==> config.mk <==
export PLATFORM = ihp-sg13g2
export DESIGN_NAME = mul_mdc_engine_ctrl
export DESIGN_NICKNAME = d
export VERILOG_FILES = /design/src/rtl/mul_mdc_engine_ctrl.sv
export SDC_FILE = /design/constraint.sdc
export NUM_CORES = 1
export LEC_CHECK = 0
export ABC_AREA = 1
export BUFFER_PORTS_ARGS = -buffer_cell sg13g2_buf_2
export CORE_UTILIZATION = 60
export DETAILED_ROUTE_END_ITERATION = 6
export GPL_TIMING_DRIVEN = 0
export PLACE_DENSITY = 0.87
export REMOVE_ABC_BUFFERS = 1
export SETUP_SLACK_MARGIN = 0.3
export SYNTH_ARGS = -nofsm -noshare
export SYNTH_HDL_FRONTEND = slang
export SYNTH_SLANG_ARGS = --single-unit
==> constraint.sdc <==
create_clock -name clk_i -period 2.4 [get_ports clk_i]
set_input_delay 0.12 -clock clk_i [delete_from_list [all_inputs] [get_ports clk_i]]
set_output_delay 0.12 -clock clk_i [all_outputs]
set_load 0.02 [all_outputs]
==> src/rtl/mul_mdc_engine_ctrl.sv <==
// mul_mdc engine control: kernel launch, 2-entry skid FIFO on the d stream,
// beat counting against the job limit and done/ready reporting.
package mul_mdc_package;

    localparam int unsigned MUL_MDC_CNT_LEN = 1024;
    localparam int unsigned MUL_MDC_CW      = $clog2(MUL_MDC_CNT_LEN) + 1;

    typedef struct packed {
        logic                  clear;
        logic                  enable;
        logic                  start;
        logic [MUL_MDC_CW-1:0] cnt_limit_d;
    } ctrl_engine_t;

    typedef struct packed {
        logic [MUL_MDC_CW-1:0] cnt_d;
        logic                  done;
        logic                  ready;
    } flags_engine_t;

    typedef struct packed {
        logic idle;
    } flags_kernel_adapter_t;

endpackage

module mul_mdc_engine_ctrl
    import mul_mdc_package::*;
#(
    parameter int unsigned CNT_LEN    = MUL_MDC_CNT_LEN,
    parameter int unsigned DATA_WIDTH = 32
) (
    input  logic                  clk_i,
    input  logic                  rst_ni,
    input  ctrl_engine_t          ctrl_i,
    output flags_engine_t         flags_o,
    output logic                  kernel_start_o,
    input  flags_kernel_adapter_t kernel_flags_i,
    input  logic [DATA_WIDTH-1:0] kern_d_data_i,
    input  logic                  kern_d_valid_i,
    output logic                  kern_d_ready_o,
    output logic [DATA_WIDTH-1:0] d_data_o,
    output logic                  d_valid_o,
    input  logic                  d_ready_i
);

    localparam int unsigned CW = $clog2(CNT_LEN) + 1;

    typedef enum logic [1:0] {
        IDLE,
        RUN,
        DONE
    } state_e;

    state_e                       state_q, state_d;
    logic [1:0][DATA_WIDTH-1:0]   mem_q, mem_d;
    logic                         rd_ptr_q, rd_ptr_d;
    logic                         wr_ptr_q, wr_ptr_d;
    logic [1:0]                   fill_q, fill_d;
    logic [CW-1:0]                in_cnt_q, in_cnt_d;
    logic [CW-1:0]                cnt_q, cnt_d;
    logic [CW-1:0]                limit_q, limit_d;
    logic                         kstart_q, kstart_d;

    logic run_en;
    logic push;
    logic pop;

    // Handshakes only happen in RUN with enable high; beats past the limit stall.
    assign run_en         = (state_q == RUN) && ctrl_i.enable;
    assign kern_d_ready_o = run_en && (fill_q != 2'd2) && (in_cnt_q < limit_q);
    assign d_valid_o      = run_en && (fill_q != 2'd0);
    assign d_data_o       = mem_q[rd_ptr_q];
    assign push           = kern_d_valid_i && kern_d_ready_o;
    assign pop            = d_valid_o && d_ready_i;
    assign kernel_start_o = kstart_q;

    // Flags back to the controller FSM.
    always_comb begin
        flags_o       = '0;
        flags_o.cnt_d = MUL_MDC_CW'(cnt_q);
        flags_o.done  = (state_q == DONE);
        flags_o.ready = (state_q == IDLE) && kernel_flags_i.idle;
    end

    // Next-state logic: FSM, FIFO pointers/occupancy and beat counters.
    always_comb begin
        state_d  = state_q;
        mem_d    = mem_q;
        rd_ptr_d = rd_ptr_q;
        wr_ptr_d = wr_ptr_q;
        fill_d   = fill_q;
        in_cnt_d = in_cnt_q;
        cnt_d    = cnt_q;
        limit_d  = limit_q;
        kstart_d = 1'b0;
        if (ctrl_i.clear) begin
            state_d  = IDLE;
            rd_ptr_d = 1'b0;
            wr_ptr_d = 1'b0;
            fill_d   = 2'd0;
            in_cnt_d = '0;
            cnt_d    = '0;
        end else begin
            unique case (state_q)
                IDLE: begin
                    if (ctrl_i.start && ctrl_i.enable) begin
                        limit_d  = CW'(ctrl_i.cnt_limit_d);
                        in_cnt_d = '0;
                        cnt_d    = '0;
                        if (ctrl_i.cnt_limit_d == '0) begin
                            state_d = DONE;
                        end else begin
                            state_d  = RUN;
                            kstart_d = 1'b1;
                        end
                    end
                end
                RUN: begin
                    if (push) begin
                        mem_d[wr_ptr_q] = kern_d_data_i;
                        wr_ptr_d        = ~wr_ptr_q;
                        in_cnt_d        = in_cnt_q + CW'(1);
                    end
                    if (pop) begin
                        rd_ptr_d = ~rd_ptr_q;
                        cnt_d    = cnt_q + CW'(1);
                        if ((cnt_q + CW'(1)) == limit_q) begin
                            state_d = DONE;
                        end
                    end
                    fill_d = fill_q + {1'b0, push} - {1'b0, pop};
                end
                DONE: begin
                    state_d = IDLE;
                end
                default: begin
                    state_d = IDLE;
                end
            endcase
        end
    end

    // State registers with asynchronous active-low reset.
    always_ff @(posedge clk_i or negedge rst_ni) begin
        if (!rst_ni) begin
            state_q  <= IDLE;
            mem_q    <= '0;
            rd_ptr_q <= 1'b0;
            wr_ptr_q <= 1'b0;
            fill_q   <= 2'd0;
            in_cnt_q <= '0;
            cnt_q    <= '0;
            limit_q  <= '0;
            kstart_q <= 1'b0;
        end else begin
            state_q  <= state_d;
            mem_q    <= mem_d;
            rd_ptr_q <= rd_ptr_d;
            wr_ptr_q <= wr_ptr_d;
            fill_q   <= fill_d;
            in_cnt_q <= in_cnt_d;
            cnt_q    <= cnt_d;
            limit_q  <= limit_d;
            kstart_q <= kstart_d;
        end
    end

endmodule

==> results of run 1 <==
-- cells in the final DEF (no fill, tap or decap), types with 3 or more instances in the layout --
cell type	n
sg13g2_inv_1	90
sg13g2_buf_1	42
sg13g2_xnor2_1	15
sg13g2_mux2_1	32
sg13g2_xor2_1	4
sg13g2_nand3_1	13
sg13g2_nor3_1	9
sg13g2_nand4_1	3
sg13g2_nor2b_1	3
sg13g2_buf_8	16
sg13g2_nand2_1	121
sg13g2_nor2_2	5
sg13g2_dfrbpq_1	103
sg13g2_a22oi_1	4
sg13g2_a21oi_1	19
sg13g2_buf_2	106
sg13g2_o21ai_1	91
sg13g2_dlygate4sd3_1	44
sg13g2_buf_4	5
sg13g2_nand2b_1	5
sg13g2_nor2_1	30
-- flip-flops by register name, indices dropped and copies added (netlist names) --
signal and cells:
rd_ptr_q 1, in_cnt_q 11, wr_ptr_q 1, mem_q 64
fill_q 2, kernel_start_o 1, state_q 2, limit_q 11
cnt_q 11
-- cells by family (layout without fill, tap and decap cells) --
| family | Yosys count | count (layout) | share of synthesized area, % |
|---|---|---|---|
| AND/OR/NAND/NOR | 197 | 197 | 16.74 |
| AO/OA/AOI/OAI | 114 | 114 | 11.26 |
| buffers and inverters | 110 | 306 | 7.634 |
| flip-flops | 104 | 104 | 55.10 |
| multiplexers | 32 | 32 | 6.280 |
| XOR/XNOR | 19 | 19 | 2.983 |
-- cell type report --
| cell class | count | area, sq um |
|---|---|---|
| sequential | 104 | 5097 |
| fill | 587 | 3480 |
| multi-input combinational | 362 | 3446 |
| timing repair buffer | 196 | 2043 |
| inverter | 85 | 479.0 |
| clock buffer | 17 | 391.9 |
| clock inverter | 8 | 43.55 |
-- power by group --
group / total [uW] / internal [uW] / switching (uW)
Clock: 943 / 513 / 429
Combinational: 735 / 335 / 399
Sequential: 2780 / 2670 / 109
-- worst max path at each step --
stage | start | slack (ns) | to | cells after the start
final | limit_q[2] | 0.48 | mem_q[37] | 21
after global routing | in_cnt_q[0] | 0.29 | mem_q[60] | 23
after CTS | in_cnt_q[0] | 0.34 | mem_q[5] | 21
after detailed placement | in_cnt_q[0] | 0.07 | mem_q[37] | 20
after global placement | limit_q[2] | -1.25 | mem_q[24] | 16
after floorplan | limit_q[2] | -0.34 | mem_q[0] | 16
-- layer usage --
layer / wire length [microns] / global-route usage (%) / vias to the layer above
Metal2: 11540 / 31.37 / 2135
Metal3: 8004 / 14.71 / 201
Metal4: 1162 / 0.3908 / 0
Metal1: - / - / 2303
Metal5: 0 / 0 / -
-- timing repair --
item / 4_1_cts / 5_1_grt
pin swaps: 1 / 1
setup buffers: 2 / 3
endpoints found under the setup margin: 49 / 26
hold endpoints to repair: 75 / 0
hold buffers: 44 / 0
gates resized for setup: 0 / 11
gates cloned: 0 / 0
-- through the flow --
step	setup WS, ns	total power, uW
floorplan	-0.3392	3166
global placement	-1.252	3410
detailed placement	0.06670	3454
CTS	0.3366	4432
global route	0.2911	4611
finish	0.4831	4458
==> load_flow_metrics.sql, run 1 <==
INSERT INTO impl_metrics (metric_group, metric, value, unit) VALUES
('placement', 'post-place-cells', '698', ''),
('global_routing', 'grt_antenna_before_repair', '0', ''),
('critical_path', 'timing.rr.start', 'limit_q[2]', ''),
('yosys', 'ys_top_cells_by_count', 'sg13g2_nand2_1, sg13g2_dfrbpq_1, sg13g2_o21ai_1, sg13g2_inv_1, sg13g2_mux2_1', ''),
('critical_path', 'cp_data_required_time', '2.60', 'ns'),
('placement', 'postPlaceCellArea', '10260', 'sq um'),
('timing', 'report.final.slew_viol_count', '0', ''),
('run', 'maxCapViolCount', '0', ''),
('route', 'route.detailed.drc', '0', ''),
('timing', 'worst_clock_skew', '0.004072', 'ns'),
('critical_path', 'critical-path-top-delay-family', 'simple AND/OR/NAND/NOR gates', ''),
('global_routing', 'grt_start_max_net_pins', '17', ''),
('timing', 'number_of_max_fanout_violations_in_the_final_report', '1', ''),
('route', 'vias', '4639', ''),
('timing', 'min_period_over_period', '79.87', '%'),
('critical_path', 'r2r-end', 'mem_q[37]', ''),
('route', 'routedWlPerCell', '26.82', 'microns'),
('outcome', 'outcome', 'finished with violations', ''),
('timing', 'final-hold-violation-count', '0', ''),
('power', 'total_leakage_power', '0.3068', 'uW'),
('die', 'core_area', '14980', 'sq um'),
('critical_path', 'endpoint_class_of_the_critical_path', 'register', ''),
('die', 'die_width', '159.1', 'microns'),
('route', 'drt_first_iter_violations', '407', ''),
('layout', 'final_util', '76.77', '%'),
('yosys', 'synth.ff_latch_count', '104', ''),
('timing', 'worst_hold_slack', '0.1129', 'ns'),
('timing', 'setup_viol', '0', ''),
('global_routing', 'grt_pass1_wl', '32480', 'microns'),
('die', 'tapCellCount', '0', ''),
('min_path', 'min-delay-path-class', 'primary input to asynchronous set/reset pin', ''),
('die', 'die-area', '25330', 'sq um'),
('clocking', 'clkTransAtPathRegs', '0.04', 'ns'),
('timing', 'tightestPinTransition', '0.3002', 'ns'),
('clocking', 'tritoncts', 'done', ''),
('clocking', 'cts_buffers', '17', ''),
('critical_path', 'timing.critical_path.buf_inv', '6', ''),
('global_routing', 'grt_util_all_layers', '11.09', '%'),
('yosys', 'post_synthesis_cell_count', '576', ''),
('critical_path', 'setup.reg_to_reg.worst_slack', '0.48', 'ns'),
('yosys', 'post-synth-top-area-fraction', '55.10', '%'),
('timing', 'setup_tns', '0', 'ns'),
('route', 'route.detailed.vias_per_inst', '6.009', ''),
('yosys', 'post_syn_area', '9246', 'sq um'),
('critical_path', 'critPathArrivalTime', '2.12', 'ns'),
('timing', 'grt_setup_unrepaired', 'yes', ''),
('clocking', 'skew_pair_late_insertion_delay', '0.34', 'ns'),
('placement', 'dp_hpwl', '14070', 'microns'),
('critical_path', 'worstPathCellList', 'nor2_1 -> nor2_1 -> nand2_1 -> nand2_1 -> nand2_1 -> nand2_1 -> nand2_1 -> nand2_1 -> nand2_1 -> nand2_1 -> nand2_1 -> nand2_1 -> nand3_1 -> buf_4 -> inv_8 -> nand3_1 -> buf_4 -> buf_2 -> buf_2 -> buf_2 -> o21ai_1', ''),
('die', 'starting_density', '61.72', '%'),
('route', 'drt_first_pass_iters', '4', ''),
('placement', 'place_congestion', '0.5458', ''),
('timing', 'period_needed', '1.917', 'ns'),
('yosys', 'synth_largest_area_cell', 'sg13g2_dfrbpq_1', ''),
('yosys', 'yosys.cell_count.top_type', 'sg13g2_nand2_1', ''),
('layout', 'post_route_cells_drive_above_1_share', '18.01', '%'),
('route', 'route.antenna.remaining_nets', '0', ''),
('critical_path', 'critPathSlowestCell', 'sg13g2_dfrbpq_1', ''),
('critical_path', 'worstRegToRegCells', '21', ''),
('layout', 'non_filler_cells_in_the_finished_layout', '772', ''),
('global_routing', 'first_global_vias', '4636', ''),
('critical_path', 'timing.setup.critical_path_class', 'register to register', ''),
('layout', 'final_nets', '817', ''),
('yosys', 'number_of_warnings_printed_during_yosys_synthesis', '1', ''),
('critical_path', 'slowest_cell_delay_on_critical_path', '0.23', 'ns'),
('outcome', 'violations', 'max-fanout violations', ''),
('clocking', 'clock_tree.root_cell', 'sg13g2_buf_4', ''),
('yosys', 'dominantRegCellSynth', 'sg13g2_dfrbpq_1', ''),
('placement', 'port_buffers', '98', ''),
('yosys', 'yosys.cell_types.count', '28', ''),
('clocking', 'cts_num_sinks', '104', '');
(Power assumes the default switching activity.)
==> inputs of run 2 (changes only) <==
--- a/config.mk
+++ b/config.mk
@@ -5,12 +5,12 @@
 export SDC_FILE = /design/constraint.sdc
 export NUM_CORES = 1
 export LEC_CHECK = 0
-export ABC_AREA = 1
+export ABC_AREA = 0
 export BUFFER_PORTS_ARGS = -buffer_cell sg13g2_buf_2
-export CORE_UTILIZATION = 60
+export CORE_UTILIZATION = 56
 export DETAILED_ROUTE_END_ITERATION = 6
 export GPL_TIMING_DRIVEN = 0
-export PLACE_DENSITY = 0.87
+export PLACE_DENSITY = 0.82
 export REMOVE_ABC_BUFFERS = 1
 export SETUP_SLACK_MARGIN = 0.3
 export SYNTH_ARGS = -nofsm -noshare
==> constraint.sdc (replaced) <==
create_clock -name clk_i -period 1.95 [get_ports clk_i]
set_input_delay 0.0975 -clock clk_i [delete_from_list [all_inputs] [get_ports clk_i]]
set_output_delay 0.0975 -clock clk_i [all_outputs]
set_load 0.02 [all_outputs]
==> run 2 against run 1 <==
Net effect:
- the flow still finishes with violations (max-fanout violations)
- clock power up 22%
- fmax up 15%
- via count down 6.7%
==> load_flow_metrics.sql, run 2 <==
INSERT INTO impl_metrics (metric_group, metric, value, unit) VALUES
('layout', 'post_route_cells_drive_above_1_share', '24.74', '%'),
('route', 'vias', '4329', ''),
('layout', 'final_nets', '728', ''),
('critical_path', 'critPathSlowestCell', 'sg13g2_or4_1', ''),
('yosys', 'yosys.cell_count.top_type', 'sg13g2_mux2_1', ''),
('global_routing', 'grt_util_all_layers', '9.877', '%'),
('layout', 'layout_common_cells', 'sg13g2_buf_2, sg13g2_mux2_1, sg13g2_dfrbpq_1', ''),
('yosys', 'post_syn_area', '9511', 'sq um'),
('power', 'vdd_drop_max', '5786', 'uV'),
('yosys', 'post_synthesis_cell_count', '463', ''),
('route', 'routedWlPerCell', '30.49', 'microns'),
('layout', 'largest_register_ffs', '64', ''),
('outcome', 'violations', 'max-fanout violations', ''),
('route', 'route.detailed.vias_per_inst', '6.338', ''),
('route', 'route.antenna.remaining_nets', '0', ''),
('min_path', 'timing.hold.worst_endpoint', 'rd_ptr_q', ''),
('route', 'wl_metal2', '11660', 'microns'),
('yosys', 'post-synth-top-area-fraction', '53.57', '%'),
('critical_path', 'cp_data_required_time', '2.16', 'ns'),
('clocking', 'cts_buffers', '17', ''),
('timing', 'grt_setup_unrepaired', 'yes', ''),
('timing', 'fmaxAchievable', '602.5', 'MHz'),
('yosys', 'synth.ff_latch_count', '104', ''),
('timing', 'min_period_over_period', '85.12', '%'),
('layout', 'non_filler_cells_in_the_finished_layout', '683', ''),
('route', 'postRouteWirelength', '20820', 'microns'),
('critical_path', 'r2r-end', 'mem_q[7]', ''),
('yosys', 'seq_area_frac_synth', '53.57', '%'),
('critical_path', 'timing.rr.start', 'state_q[1]', ''),
('die', 'num_io_pins', '99', ''),
('yosys', 'post_synth_main_area_contributors', 'sg13g2_dfrbpq_1, sg13g2_mux2_1, sg13g2_o21ai_1', ''),
('die', 'die-area', '27330', 'sq um'),
('yosys', 'synth-compound-area-share', '6.122', '%'),
('yosys', 'synthSimpleGateAreaFrac', '13.07', '%'),
('timing', 'final-hold-violation-count', '0', ''),
('route', 'detailroute.wirelength.metal3', '8402', 'microns'),
('critical_path', 'timing.critical_path.buf_inv', '5', ''),
('global_routing', 'grt_pass1_wl', '30420', 'microns'),
('timing', 'worst_clock_skew', '0.005948', 'ns'),
('global_routing', 'grt_antenna_before_repair', '0', ''),
('power', 'finalPower', '5891', 'uW'),
('critical_path', 'slowest_cell_delay_on_critical_path', '0.22', 'ns'),
('clocking', 'cts_num_sinks', '104', ''),
('timing', 'number_of_max_fanout_violations_in_the_final_report', '1', ''),
('route', 'wl_metal4', '766', 'microns'),
('placement', 'place_congestion', '0.5396', ''),
('global_routing', 'final_global_route_overflow_total', '0', ''),
('route', 'route.detailed.drc', '0', ''),
('run', 'maxCapViolCount', '0', ''),
('placement', 'port_buffers', '98', ''),
('die', 'starting_density', '57.10', '%'),
('layout', 'mostFrequentLayoutCell', 'sg13g2_buf_2', ''),
('min_path', 'min-delay-path-class', 'primary input to register', ''),
('yosys', 'synthMuxAreaShare', '20.22', '%'),
('yosys', 'dominantRegCellSynth', 'sg13g2_dfrbpq_1', ''),
('timing', 'tightestPinTransition', '0.2440', 'ns'),
('yosys', 'synth_largest_area_cell', 'sg13g2_dfrbpq_1', ''),
('clocking', 'skew_pair_late_insertion_delay', '0.34', 'ns'),
('yosys', 'syn-mean-instance-area', '20.54', 'sq um'),
('critical_path', 'crit_path_frequent_cell', 'sg13g2_buf_16', ''),
('yosys', 'synth_comb_area_leader', 'multiplexers', ''),
('die', 'core_area', '16660', 'sq um'),
('yosys', 'ys_top_cells_by_count', 'sg13g2_mux2_1, sg13g2_dfrbpq_1, sg13g2_o21ai_1, sg13g2_nand2_1, sg13g2_nor2_1', ''),
('clocking', 'clockBufferDepth', '2', ''),
('critical_path', 'critPathLaunchType', 'register', ''),
('die', 'die_width', '165.3', 'microns'),
('global_routing', 'grt_start_max_net_pins', '17', ''),
('critical_path', 'worstRegToRegCells', '11', ''),
('die', 'floorplan.die.height', '165.3', 'microns'),
('min_path', 'hold_start', 'ctrl_i[13]', ''),
('route', 'drt_first_pass_iters', '4', ''),
('layout', 'filler_cell_count', '634', ''),
('outcome', 'outcome', 'finished with violations', ''),
('timing', 'setup_viol', '0', ''),
('clocking', 'tritoncts', 'done', ''),
('layout', 'num_antenna_cells', '0', ''),
('critical_path', 'endpoint_class_of_the_critical_path', 'register', ''),
('timing', 'report.final.slew_viol_count', '0', ''),
('die', 'tapCellCount', '0', ''),
('clocking', 'clkTransAtPathRegs', '0.04', 'ns'),
('clocking', 'clock_tree.root_cell', 'sg13g2_buf_4', ''),
('critical_path', 'worstPathCellList', 'nand3b_1 -> nor3_2 -> buf_1 -> nor2b_2 -> a22oi_1 -> buf_2 -> or4_1 -> buf_8 -> buf_16 -> buf_16 -> mux2_1', ''),
('layout', 'stdcell_area', '12350', 'sq um'),
('clocking', 'h_tree_levels', '4', ''),
('die', 'placementRows', '34', ''),
('placement', 'dp_hpwl', '14140', 'microns'),
('global_routing', 'first_global_vias', '4341', ''),
('route', 'drt_first_iter_violations', '272', ''),
('critical_path', 'setup.reg_to_reg.worst_slack', '0.29', 'ns'),
('power', 'total_leakage_power', '0.3855', 'uW'),
('placement', 'post-place-cells', '579', ''),
('critical_path', 'timing.setup.critical_path_class', 'register to register', ''),
('layout', 'register_name_with_the_most_flops', 'mem_q', ''),
('critical_path', 'critical-path-top-delay-family', 'simple AND/OR/NAND/NOR gates', ''),
('route', 'highest_signal_layer', 'Metal4', ''),
('timing', 'worst_hold_slack', '0.03526', 'ns'),
('placement', 'postPlaceCellArea', '10430', 'sq um'),
('layout', 'final_util', '74.15', '%'),
('timing', 'period_needed', '1.660', 'ns'),
('timing', 'relSlewSlack', '90.27', '%'),
('layout', 'layout_overhead_on_the_synthesized_area', '29.85', '%'),
('critical_path', 'worst-path-max-fanout', '8', ''),
('critical_path', 'critPathArrivalTime', '1.87', 'ns'),
('yosys', 'number_of_warnings_printed_during_yosys_synthesis', '1', ''),
('min_path', 'number_of_cells_on_the_worst_hold_path', '3', ''),
('yosys', 'yosys.area_share.xor_xnor', '2.900', '%'),
('yosys', 'yosys.cell_types.count', '33', ''),
('power', 'power_dens_cells', '476.9', 'nW/um^2');
==> run 2: cell count changes in the layout (fill, tap and decap cells not counted), sizes merged, moves of 7 or more <==
cell	before	now
mux2	32	106
buf	169	199
nand2	123	25
inv	93	21
nor2	35	22
o21ai	91	35
nor2b	3	14
and2	2	9
==> run 2: metal layers <==
| layer | up-vias | GRT usage, % |
|---|---|---|
| Metal5 | - | 0 |
| Metal4 | 0 | 0.1011 |
| Metal1 | 2145 | - |
| Metal3 | 130 | 14.26 |
| Metal2 | 2054 | 26.52 |
==> run 2: report_power, final <==
part           internal, uW  total [uW]  switching, uW
Clock                   632        1150            518
Sequential             3430        3600            173
Combinational           618        1140            525
==> run 2: area by class of cell <==
| type | count | area [sq um] | area share (%) |
|---|---|---|---|
| Clock inverter | 8 | 43.55 | 0.3526 |
| Multi-Input combinational cell | 316 | 4053 | 32.82 |
| Clock buffer | 17 | 391.9 | 3.173 |
| Sequential cell | 104 | 5113 | 41.40 |
| Timing Repair Buffer | 225 | 2674 | 21.65 |
| Inverter | 13 | 74.39 | 0.6023 |
==> run 2: how the worst max path moves through the flow <==
stage,start,endpoint,slack (ns),depth (start not counted)
4_1_cts,state_q[1],cnt_q[8],0.27,10
6_report,state_q[1],mem_q[7],0.29,11
3_3_place_gp,state_q[0],mem_q[39],-0.96,7
3_5_place_dp,in_cnt_q[0],mem_q[7],-0.33,11
2_1_floorplan,state_q[1],mem_q[32],-0.32,7
5_1_grt,state_q[1],mem_q[7],0.17,11
==> run 2: cells by family (layout without fill, tap and decap cells) <==
kind of cell / Yosys count / after routing
muxes: 106 / 106
buffers and inverters: 43 / 263
and+or+nand+nor: 129 / 129
AOI/OAI and AO/OA: 62 / 62
DFF: 104 / 104
xor gates and xnor gates: 19 / 19
==> run 2: tightest hold or removal path: cells and delay by family <==
family | cells | cell delay (ns)
buf+inv | 2 | 0.18
simple gates | 1 | 0.06
==> run 2: timing repair <==
action / in CTS / in global routing
gates resized for setup: 36 / 42
hold buffers: 43 / 0
endpoints found under the setup margin: 83 / 92
cloned: 0 / 0
setup buffers: 10 / 26
endpoints found under the hold margin: 75 / 0
pin swaps: 3 / 11
==> run 2: metrics by stage <==
stage / TNS [ns] / setup WS, ns
4_1_cts: 0 / 0.2676
2_1_floorplan: -14.05 / -0.3244
3_5_place_dp: -9.617 / -0.3286
3_3_place_gp: -49.92 / -0.9645
5_1_grt: 0 / 0.1703
6_report: 0 / 0.2902
